### config.mk
export PLATFORM = asap7
export DESIGN_NAME = instr_fetch_unit
export DESIGN_NICKNAME = d
export VERILOG_FILES = /design/src/rtl/rv32_pkg.sv /design/src/rtl/instr_fetch_unit.sv
export SDC_FILE = /design/constraint.sdc
export NUM_CORES = 1
export LEC_CHECK = 0
export ABC_CLOCK_PERIOD_IN_PS = 700
export BUFFER_PORTS_ARGS = -buffer_cell BUFx4_ASAP7_75t_R
export CAP_MARGIN = 20
export CORE_MARGIN = 0.75
export CORE_UTILIZATION = 57
export CORNER = BC
export DETAILED_ROUTE_END_ITERATION = 8
export GPL_ROUTABILITY_DRIVEN = 0
export PLACE_DENSITY = 0.95
export SLEW_MARGIN = 30
export SYNTH_ARGS = -nofsm -noshare
export SYNTH_HDL_FRONTEND = slang
export SYNTH_SLANG_ARGS = --single-unit
### constraint.sdc
# times in ps, capacitances in fF
create_clock -name clk -period 700 [get_ports clk]
set_clock_uncertainty 20 [all_clocks]
set_input_delay 35 -clock clk [delete_from_list [all_inputs] [get_ports clk]]
set_output_delay 35 -clock clk [all_outputs]
set_load 2 [all_outputs]
### src/rtl/rv32_pkg.sv
// ============================================================================
// Module   : rv32_pkg
// Brief    : Shared RV32I definitions: opcodes, NOP encoding, fetch states.
// Revision : 1.0
// ============================================================================
`default_nettype none

package rv32_pkg;

  localparam logic [6:0] OP_RTYPE  = 7'b0110011;
  localparam logic [6:0] OP_ITYPE  = 7'b0010011;
  localparam logic [6:0] OP_LOAD   = 7'b0000011;
  localparam logic [6:0] OP_STORE  = 7'b0100011;
  localparam logic [6:0] OP_BRANCH = 7'b1100011;
  localparam logic [6:0] OP_LUI    = 7'b0110111;
  localparam logic [6:0] OP_AUIPC  = 7'b0010111;
  localparam logic [6:0] OP_JAL    = 7'b1101111;
  localparam logic [6:0] OP_JALR   = 7'b1100111;

  localparam logic [31:0] NOP_INSTR = 32'h0000_0013;

  typedef enum logic [2:0] {
    ST_IDLE = 3'd0,
    ST_REQ  = 3'd1,
    ST_WAIT = 3'd2,
    ST_HOLD = 3'd3,
    ST_DROP = 3'd4
  } fetch_state_t;

endpackage

`default_nettype wire

### src/rtl/instr_fetch_unit.sv
// ============================================================================
// Module   : instr_fetch_unit
// Brief    : RV32I fetch stage: PC, single-outstanding imem fetch, decode buffer.
// Revision : 1.0
// ============================================================================
`default_nettype none

module instr_fetch_unit
  import rv32_pkg::*;
#(
  parameter logic [31:0] RESET_PC = 32'h0000_0000
) (
  input  logic        clk,
  input  logic        rst_n,
  output logic        imem_req,
  output logic [31:0] imem_addr,
  input  logic        imem_ready,
  input  logic        imem_rvalid,
  input  logic [31:0] imem_rdata,
  input  logic        redirect_valid,
  input  logic [31:0] redirect_pc,
  output logic        id_valid,
  input  logic        id_ready,
  output logic [31:0] id_instr,
  output logic [31:0] id_pc,
  output logic [6:0]  id_opcode
);

  fetch_state_t r_state;
  fetch_state_t w_state_nxt;
  logic [31:0]  r_pc;
  logic [31:0]  w_pc_nxt;
  logic [31:0]  r_instr;
  logic [31:0]  r_id_pc;
  logic         w_load;
  logic [1:0]   w_unused_redirect_lsbs;

  assign w_unused_redirect_lsbs = redirect_pc[1:0];

  always_ff @(posedge clk or negedge rst_n) begin
    if (!rst_n) begin
      r_state <= ST_IDLE;
      r_pc    <= RESET_PC;
      r_instr <= NOP_INSTR;
      r_id_pc <= RESET_PC;
    end else begin
      r_state <= w_state_nxt;
      r_pc    <= w_pc_nxt;
      if (w_load) begin
        r_instr <= imem_rdata;
        r_id_pc <= r_pc;
      end
    end
  end

  // A redirect wins over every other event; the only thing that still matters
  // is whether the old request is left outstanding at the memory (-> DROP).
  always_comb begin
    w_state_nxt = r_state;
    w_pc_nxt    = r_pc;
    w_load      = 1'b0;
    if (redirect_valid) begin
      w_pc_nxt = {redirect_pc[31:2], 2'b00};
      case (r_state)
        ST_IDLE: w_state_nxt = ST_REQ;
        ST_REQ:  w_state_nxt = imem_ready  ? ST_DROP : ST_REQ;
        ST_WAIT: w_state_nxt = imem_rvalid ? ST_REQ  : ST_DROP;
        ST_HOLD: w_state_nxt = ST_REQ;
        ST_DROP: w_state_nxt = imem_rvalid ? ST_REQ  : ST_DROP;
        default: w_state_nxt = ST_IDLE;
      endcase
    end else begin
      case (r_state)
        ST_IDLE: w_state_nxt = ST_REQ;
        ST_REQ: begin
          if (imem_ready) w_state_nxt = ST_WAIT;
        end
        ST_WAIT: begin
          if (imem_rvalid) begin
            w_load      = 1'b1;
            w_state_nxt = ST_HOLD;
          end
        end
        ST_HOLD: begin
          if (id_ready) begin
            w_pc_nxt    = r_pc + 32'd4;
            w_state_nxt = ST_REQ;
          end
        end
        ST_DROP: begin
          if (imem_rvalid) w_state_nxt = ST_REQ;
        end
        default: w_state_nxt = ST_IDLE;
      endcase
    end
  end

  assign imem_req  = (r_state == ST_REQ);
  assign imem_addr = r_pc;
  assign id_valid  = (r_state == ST_HOLD);
  assign id_instr  = r_instr;
  assign id_pc     = r_id_pc;
  assign id_opcode = r_instr[6:0];

endmodule

`default_nettype wire
# Word level (Yosys, flattened, before mapping)
# Index checks and enable logic that the tools add are counted.
classes:
  addsub: 1
  n_eq_ne: 8
  muxes: 15
  n_reduce_logical: 7
op_table:
  columns: ["cell", "n"]
  rows:
  - ["2-to-1 mux 32 bit", 3]
  - ["adder 32 x 3 -> 32 bit (second input constant)", 1]
  - ["2-to-1 mux 3 bit", 7]
  - ["one-hot mux 3 bit (5 select lines)", 1]
  - ["one-hot mux 3 bit (3 select lines)", 1]
  - ["equality test 3 x 2 -> 1 bit (second input constant)", 2]
  - ["inequality test 3 bit (second input constant)", 2]
  - ["AND reduction 4 bit", 1]
  - ["nonzero test 2 bit", 2]
  - ["OR reduction 2 bit", 2]
  - ["equality test 3 x 1 -> 1 bit (second input constant)", 1]
  - ["equality test 3 bit (second input constant)", 1]
  - ["zero test 3 bit", 1]
  - ["2-to-1 mux 1 bit", 3]
  - ["inequality test 3 x 1 -> 1 bit (second input constant)", 1]
  - ["inequality test 3 x 2 -> 1 bit (second input constant)", 1]
  - ["AND reduction 2 bit", 1]
word_totals:
  ff_bits: 99
  out_inout_bits: 105
  elab_cells: 35

# Logic depth before layout (Yosys ltp)
# Gate-level depths: netlist (run 1).
depth:
  ltp_word: 4
  depth_mapped: 8
  depth_no_buf: 5

# Worst setup path after synthesis (run 1)
# Ideal clock, no wire load.
synth_path:
  path_kind: "register to register"
  startpoint: "register r_pc[3], in the netlist imem_addr[3]"
  endpoint: "register r_pc[22], in the netlist imem_addr[22]"
  setup_time_ps: 14.8
  arrival_ps: 221.3
  required_ps: 665.2
  path_slack_ps: 444.0
  path_stages_with_launch: 8
  path_buffers: 2
  period_less_slack_ps: 256.0
  path_cell_list: "DFFASRHQNx1 OR5x1 BUFx3 OR5x1 BUFx6f OR4x1 OAI21x1 AO222x2"
synth_between:
  elab_chain_cells: 4
synth_rtl:
  columns: ["item", "line_no", "rtl"]
  rows:
  - ["start: declaration", "instr_fetch_unit.sv:31", "logic [31:0] r_pc;"]
  - ["start signal: assignment", "instr_fetch_unit.sv:48", "r_pc <= w_pc_nxt;"]
  - ["adder 32 x 3 -> 32 bit", "instr_fetch_unit.sv:86", "w_pc_nxt = r_pc + 32'd4;"]
  - ["2-to-1 mux 32 bit", "instr_fetch_unit.sv:85", "if (id_ready) begin"]
  - ["2-to-1 mux 32 bit", "instr_fetch_unit.sv:73", "case (r_state)"]
  - ["2-to-1 mux 32 bit", "instr_fetch_unit.sv:62", "if (redirect_valid) begin"]
# Every way passes these cells. The select of a mux whose other input is x is not followed.
# A chain may end at the register's enable or synchronous reset.

# Worst setup path after layout (run 1)
layout_path:
  startpoint: "input redirect_valid"
  endpoint: "register r_instr[22], in the netlist id_instr[22]"
layout_between:
  elab_chain_cells: 1
layout_rtl:
  columns: ["item", "line_no", "rtl"]
  rows:
  - ["start: declaration", "instr_fetch_unit.sv:20", "input logic redirect_valid,"]
  - ["2-to-1 mux 1 bit", "instr_fetch_unit.sv:62", null]
  - ["end signal: assignment", "instr_fetch_unit.sv:50", "r_instr <= imem_rdata;"]
  - ["end: declaration", "instr_fetch_unit.sv:33", "logic [31:0] r_instr;"]
# Every way passes these cells.

==> results of run 1 <==
[flip-flops by register name (all words and copies together) (netlist names)]
signal     cells
imem_addr     30
id_pc         30
id_instr      32
r_state        3
[layout by cell type, fill, tap and decap left out, drive strengths merged, types with 2 or more instances in the layout]
cell type  Yosys  routed
DFFASRHQN     95      95
XNOR2         16      16
OA211          3       3
BUF           44     259
OR3           19      19
OR2            4       4
OR4           29      29
NOR2           4       4
AO21          53      53
AND3          10      10
NAND2         36      36
AO221          2       2
OAI21         12      12
OR5            4       4
AO31           3       3
TIEHI          1      95
AND2          54      54
TIELO          1       4
OA21          33      33
INV          103     105
[logic make-up after synthesis]
group,synth area share [%]
AOI/OAI and AO/OA,16.2
buffers and inverters,10.6
DFF,49.1
and+or+nand+nor,20.4
xor gates and xnor gates,3.52
other,0.119
[metrics by stage]
step | total power (uW) | std cells | instance area [sq um] | setup slack (ps) | hold WS (ps)
6_report | 857 | 932 | 101 | 321 | -4.23
5_1_grt | 882 | 932 | 101 | 317 | 1.11
4_1_cts | 855 | 928 | 101 | 332 | 0.634
2_1_floorplan | 552 | 633 | 77.5 | 444 | -10.8
3_5_place_dp | 723 | 840 | 94.0 | 285 | 27.5
3_3_place_gp | 714 | 840 | 94.0 | 289 | 27.6
[power groups by stage]
stage | clock network, uW | registers [uW] | logic [uW]
floorplan | 0 | 317 | 235
global placement | 0 | 329 | 385
detailed placement | 0 | 331 | 392
CTS | 127 | 325 | 403
global route | 132 | 329 | 421
finish | 126 | 326 | 404
[cell type report]
class	instances	share of cell area, %
Timing Repair Buffer	246	22.5
Sequential cell	95	35.5
Tap cell	82	2.36
Tie cell	99	4.27
Multi-Input combinational cell	292	29.1
Clock inverter	2	0.144
Inverter	103	4.44
Clock buffer	13	1.61
[what timing repair did]
| item | CTS | global route |
|---|---|---|
| hold endpoints to repair | 62 | 7 |
| gates resized for setup | 0 | 0 |
| hold buffers | 73 | 4 |
[cells in the mapped netlist (all sizes together), types with 10 or more instances]
master       n
AND2        54
AND3        10
AO21        53
BUF         44
DFFASRHQN   95
INV        103
NAND2       36
OA21        33
OAI21       12
OR3         19
OR4         29
XNOR2       16
[per-layer routing]
metal  vias up  wire, um  track usage [%]
M7           -         0                0
M6           0         3                0
M5           2        80             4.11
M4         108       207             3.35
M3         574       933             28.5
M2        3219       527             28.0
M1        2222         -                -
[critical path, delay by kind of cell]
family	cells	cell delay (ps)
buffers and inverters	3	184
AO/OA/AOI/OAI	1	11
AND/OR/NAND/NOR	2	130
[worst paths after layout]
path                                           from                        end  slack [ps]  depth (start not counted)
hold / removal                                rst_n      id_pc[10]$_DFFE_PN0P_          -4                          2
setup / recovery                     redirect_valid   id_instr[22]$_DFFE_PN0P_         321                          6
max in group asynchronous                     rst_n    id_instr[4]$_DFFE_PN1P_         577                          2
min in group clk                    redirect_pc[17]  imem_addr[17]$_DFFE_PN0P_           3                          3
setup reg to reg             r_state[1]$_DFFE_PN0P_   id_instr[22]$_DFFE_PN0P_         355                          5
hold reg to reg            id_instr[15]$_DFFE_PN0P_   id_instr[15]$_DFFE_PN0P_          28                          2
==> results.sh, run 1 <==
export IMPL_fmax_mhz=2640
export IMPL_io_buffer_count=168
export IMPL_multi_input_area_sq_um=29.6
export IMPL_p_sw_share_pct=32.7
export IMPL_cp_cell_sequence="BUFx4 > INVx1 > AND5x2 > BUFx3 > AND2x2 > AO21x1"
export IMPL_avgSynthCellArea_sq_um=0.137
export IMPL_slowest_delay_ps=104
export IMPL_layout_drive_gt1_share_pct=44.5
export IMPL_internal_power_uw=577
export IMPL_numCtsBuffers=9
export IMPL_ys_seq_elements=95
export IMPL_die_x_um=12.8
export IMPL_maxSlewViolCount=0
export IMPL_rows=41
export IMPL_htreeDepth=3
export IMPL_clkPwrFrac_pct=14.8
export IMPL_finalSetupTns_ps=0
export IMPL_yosysWarnings=1
export IMPL_path_max_fanout=57
export IMPL_drt_initial_drc_count=87
export IMPL_timing_hold_ws_ps=-4.23
export IMPL_synth_area_sq_um=73.3
export IMPL_seqPwrFrac_pct=38.1
export IMPL_ys_types=34
export IMPL_synth_flop_cell="DFFASRHQNx1"
export IMPL_slew_headroom_pct=35.2
export IMPL_power_frac_comb_pct=47.2
export IMPL_path_clk_slew_ps=21
export IMPL_wl_per_cell_um=1.88
export IMPL_total_leakage_power_uw=0.0511
export IMPL_clkSinkCount=95
export IMPL_hp_class="input port to asynchronous set/reset pin"
export IMPL_power_switching_uw=280
export IMPL_area_growth_pct=38.4
export IMPL_num_nets_final=916
export IMPL_min_period_over_period_pct=54.2
export IMPL_die_area_sq_um=165
export IMPL_synth_area_leaders="DFFASRHQNx1 49%, AND2x2 6.4%, AO21x1 6.3%"
export IMPL_post_dp_hpwl_um=1210
export IMPL_finalCriticalPeriod_ps=379
export IMPL_coreArea_sq_um=125
export IMPL_track_usage_pct=13.1
export IMPL_initial_core_util_pct=58.7
export IMPL_synth_largest_area_cell="DFFASRHQNx1"
export IMPL_antennaDiodeCount=0
export IMPL_status="complete, but fails checks"
export IMPL_synthCells=536
export IMPL_worstSetupEndpointType="flip-flop"
export IMPL_grt_max_degree=96
export IMPL_hold_viol_final=1
export IMPL_antenna_left=0
export IMPL_synth_async_reset_ratio_pct=100
export IMPL_cts_path_max_buffers=2
export IMPL_drt_wl_total_um=1750
export IMPL_routed_via_density=6.57
export IMPL_critPathKind="input port to flip-flop"
export IMPL_fillers=528
export IMPL_power_density_mw_per_mm2=8450
export IMPL_cts_setup_buffers=0
export IMPL_ys_seq_area_share_pct=49.1
export IMPL_critPathRequiredTime_ps=716
export IMPL_synth_top_area_share_pct=49.1
export IMPL_rsz0062_at_grt="false"
export IMPL_violations="hold timing"
export IMPL_grt_pass1_wl_um=2790
export IMPL_max_cap_viol_count=0
export IMPL_dr_total_vias=6125
export IMPL_final_util_pct=81.2
export IMPL_ios=175
export IMPL_slowest_stage="AND5x2"
export IMPL_seq_area_sq_um=36.0
export IMPL_grt_pass1_vias=5818
export IMPL_setup_viol=0
export IMPL_vdd_ir_drop_max_v=0.00759
export IMPL_clockRootBuffer="BUFx4"
export IMPL_drtPass1Iterations=4
export IMPL_arrival_ps=395
export IMPL_cts_tree="built"
export IMPL_die_h_um=12.8
export IMPL_drc_errors=0
export IMPL_clock_latency_ps=49
export IMPL_worst_pin_slew_ps=207
export IMPL_gr_total_overflow=0
export IMPL_critPathLaunchType="input port"
No activity file was read; power rests on OpenSTA's default activity.
==> run 2, diff against run 1 <==
- ABC_AREA: not set -> 1
- ABC_CLOCK_PERIOD_IN_PS: 700 -> 370
- CORE_UTILIZATION: 57 -> 54
- PLACE_DENSITY: 0.95 -> 0.92
- clock period: 700 -> 370 ps (I/O delays scaled with it)
==> run 2 against run 1 <==
The flow now finishes without violations. Final cell count up 26%. Synthesized cell count up 17%. Setup slack got worse by 250 ps. Register-to-register slack worse by 290 ps. Sequential share of layout area decreased by 5.6 points.
==> results.sh, run 2 <==
export IMPL_synth_area_leaders="DFFASRHQNx1 44%, NAND2x1 9.8%, NOR2x1 8.2%"
export IMPL_dpl_worst_slack_ps=108
export IMPL_synth_async_reset_ratio_pct=100
export IMPL_cts_setup_buffers=0
export IMPL_yosys_area_share_xor_xnor_pct=0.620
export IMPL_synthCells=628
export IMPL_rsz0062_at_grt="false"
export IMPL_synthAdderAreaFrac_pct=0
export IMPL_critPathKind="flip-flop to flip-flop"
export IMPL_endpoint="imem_addr[28]$_DFFE_PN0P_"
export IMPL_antennaDiodeCount=0
export IMPL_dr_total_vias=7139
export IMPL_yosysWarnings=1
export IMPL_io_buffer_count=168
export IMPL_clock_latency_ps=49
export IMPL_cts_path_max_buffers=2
export IMPL_coreArea_sq_um=150
export IMPL_critPathLaunchType="flip-flop"
export IMPL_path_max_fanout=31
export IMPL_path_clk_slew_ps=20
export IMPL_final_setup_worst_slack_ps=69.0
export IMPL_ios=175
export IMPL_clockRootBuffer="BUFx4"
export IMPL_critPathLaunch="r_state[2]$_DFFE_PN0P_"
export IMPL_ys_types=34
export IMPL_total_leakage_power_uw=0.0625
export IMPL_worst_pin_slew_ps=176
export IMPL_grt_pass1_vias=6659
export IMPL_die_area_sq_um=192
export IMPL_final_common_cell="BUFx2"
export IMPL_drt_wl_total_um=1970
export IMPL_num_nets_final=1147
export IMPL_drt_initial_drc_count=133
export IMPL_gr_total_overflow=0
export IMPL_min_period_over_period_pct=81.3
export IMPL_largest_reg_flops=32
export IMPL_worstSetupEndpointType="flip-flop"
export IMPL_area_growth_pct=46.5
export IMPL_reg2reg_from="r_state[2]$_DFFE_PN0P_"
export IMPL_post_dp_hpwl_um=1260
export IMPL_seq_area_sq_um=36.0
export IMPL_track_usage_pct=12.6
export IMPL_cts_tree="built"
export IMPL_initial_core_util_pct=55.0
export IMPL_finalCriticalPeriod_ps=301
export IMPL_synth_comb_area_leader="simple AND/OR/NAND/NOR gates"
export IMPL_power_density_mw_per_mm2=16600
export IMPL_die_x_um=13.8
export IMPL_slew_headroom_pct=45.1
export IMPL_synth_simple_area_share_pct=23.5
export IMPL_r2r_slack_ps=69
export IMPL_synthTopCellsByCount="105 x INVx1, 95 x DFFASRHQNx1, 92 x NAND2x1"
export IMPL_stdcell_area_sq_um=120
export IMPL_routed_via_density=6.10
export IMPL_wl_per_cell_um=1.69
export IMPL_avgSynthCellArea_sq_um=0.131
export IMPL_timing_hold_ws_ps=2.55
export IMPL_postPlaceCellArea_sq_um=103
export IMPL_power_total_uw=2000
export IMPL_synth_largest_area_cell="DFFASRHQNx1"
export IMPL_r2r_end="imem_addr[28]$_DFFE_PN0P_"
export IMPL_layout_common_cells="213 x BUFx2, 177 x BUFx4, 105 x INVx1, 95 x DFFASRHQNx1, 95 x TIEHIx1"
export IMPL_synth_most_common_cell="INVx1"
export IMPL_r2r_cells=9
export IMPL_critPathRequiredTime_ps=386
export IMPL_grt_pass1_wl_um=3140
export IMPL_max_cap_viol_count=0
export IMPL_vdd_ir_drop_max_v=0.00426
export IMPL_numCtsBuffers=9
export IMPL_maxSlewViolCount=0
export IMPL_antenna_left=0
export IMPL_synth_flop_cell="DFFASRHQNx1"
export IMPL_synth_top_area_share_pct=43.8
export IMPL_grt_max_degree=73
export IMPL_clkSinkCount=95
export IMPL_die_h_um=13.8
export IMPL_drc_errors=0
export IMPL_finalSetupTns_ps=0
export IMPL_multi_input_area_sq_um=37.4
export IMPL_hold_viol_final=0
export IMPL_setup_viol=0
export IMPL_drtPass1Iterations=4
export IMPL_ctsHoldBuffers=193
export IMPL_status="finished, final reports clean"
export IMPL_cts_resized=0
export IMPL_fillers=660
export IMPL_fmax_mhz=3320
export IMPL_ys_seq_area_share_pct=43.8
export IMPL_synth_area_sq_um=82.2
export IMPL_arrival_ps=317
export IMPL_ys_seq_elements=95
export IMPL_synth_compound_area_share_pct=21.3
export IMPL_hp_class="input port to flip-flop"
export IMPL_layout_drive_gt1_share_pct=44.4
export IMPL_rows=45
export IMPL_htreeDepth=3
-- run 2: cell count changes after synthesis, moves of 10 or more --
cell     before  now
NOR2x1        4   77
NAND2x1      36   92
AND2x2       54   11
OAI21x1      12   48
OR4x1        29    2
BUFx2        42   22
BUFx3         1   20
OR3x1        19    0
XNOR2x2      15    0
AOI21x1       1   15
OA21x2       33   43
-- run 2: cell families (layout without fill, tap and decap cells) --
logic type / after synthesis / after routing
and+or+nand+nor: 209 / 209
other: 2 / 99
buffers and inverters: 155 / 510
DFF: 95 / 95
xor gates and xnor gates: 3 / 3
AOI/OAI and AO/OA: 164 / 164
-- run 2: critical path, cell delays in order (launching register included) --
cell and delay (ps):
DFFASRHQNx1 58, INVx2 13, NOR2x1 14, AND3x4 27, NOR2x2 10, INVx2 48
OAI21x1 19, BUFx2 20, OAI21x1 9, BUFx2 15
-- run 2: worst min path at each step --
stage,slack (ps),cells past startpoint,startpoint,to
2_1_floorplan,-27,0,rst_n,id_instr[0]$_DFFE_PN1P_
3_3_place_gp,19,3,redirect_pc[2],imem_addr[2]$_DFFE_PN0P_
3_5_place_dp,19,3,redirect_pc[2],imem_addr[2]$_DFFE_PN0P_
4_1_cts,-21,4,imem_ready,r_state[2]$_DFFE_PN0P_
5_1_grt,0.9,5,imem_rdata[29],id_instr[29]$_DFFE_PN0P_
6_report,3,6,redirect_pc[7],imem_addr[7]$_DFFE_PN0P_
-- run 2: metrics by stage --
stage | util, % | instances
2_1_floorplan | - | 725
3_3_place_gp | 68.9 | 943
3_5_place_dp | 68.9 | 943
4_1_cts | 79.4 | 1150
5_1_grt | 80.5 | 1170
6_report | 80.5 | 1170
-- run 2: where the power goes --
part	switching (uW)	internal (uW)	leakage [uW]
Combinational	451	608	0.0500
Sequential	134	583	0.0112
Clock	122	108	0.00130
Total	706	1300	0.0625
-- run 2: cell type report --
cell class | instances | share of cell area [%]
well taps | 90 | 2.18
repair buffers | 388 | 28.0
inverters | 108 | 3.96
multi-input cells | 376 | 31.0
flip-flops and latches | 95 | 29.9
clock buffers | 14 | 1.37
tie cells | 99 | 3.59
-- run 2: per-layer routing --
layer / vias up / track usage [%] / routed length [um]
M7: - / 0 / 0
M6: 0 / 0 / 0
M5: 0 / 4.29 / 85
M4: 110 / 2.98 / 190
M3: 491 / 26.8 / 1040
M2: 3819 / 27.4 / 660
M1: 2719 / - / -
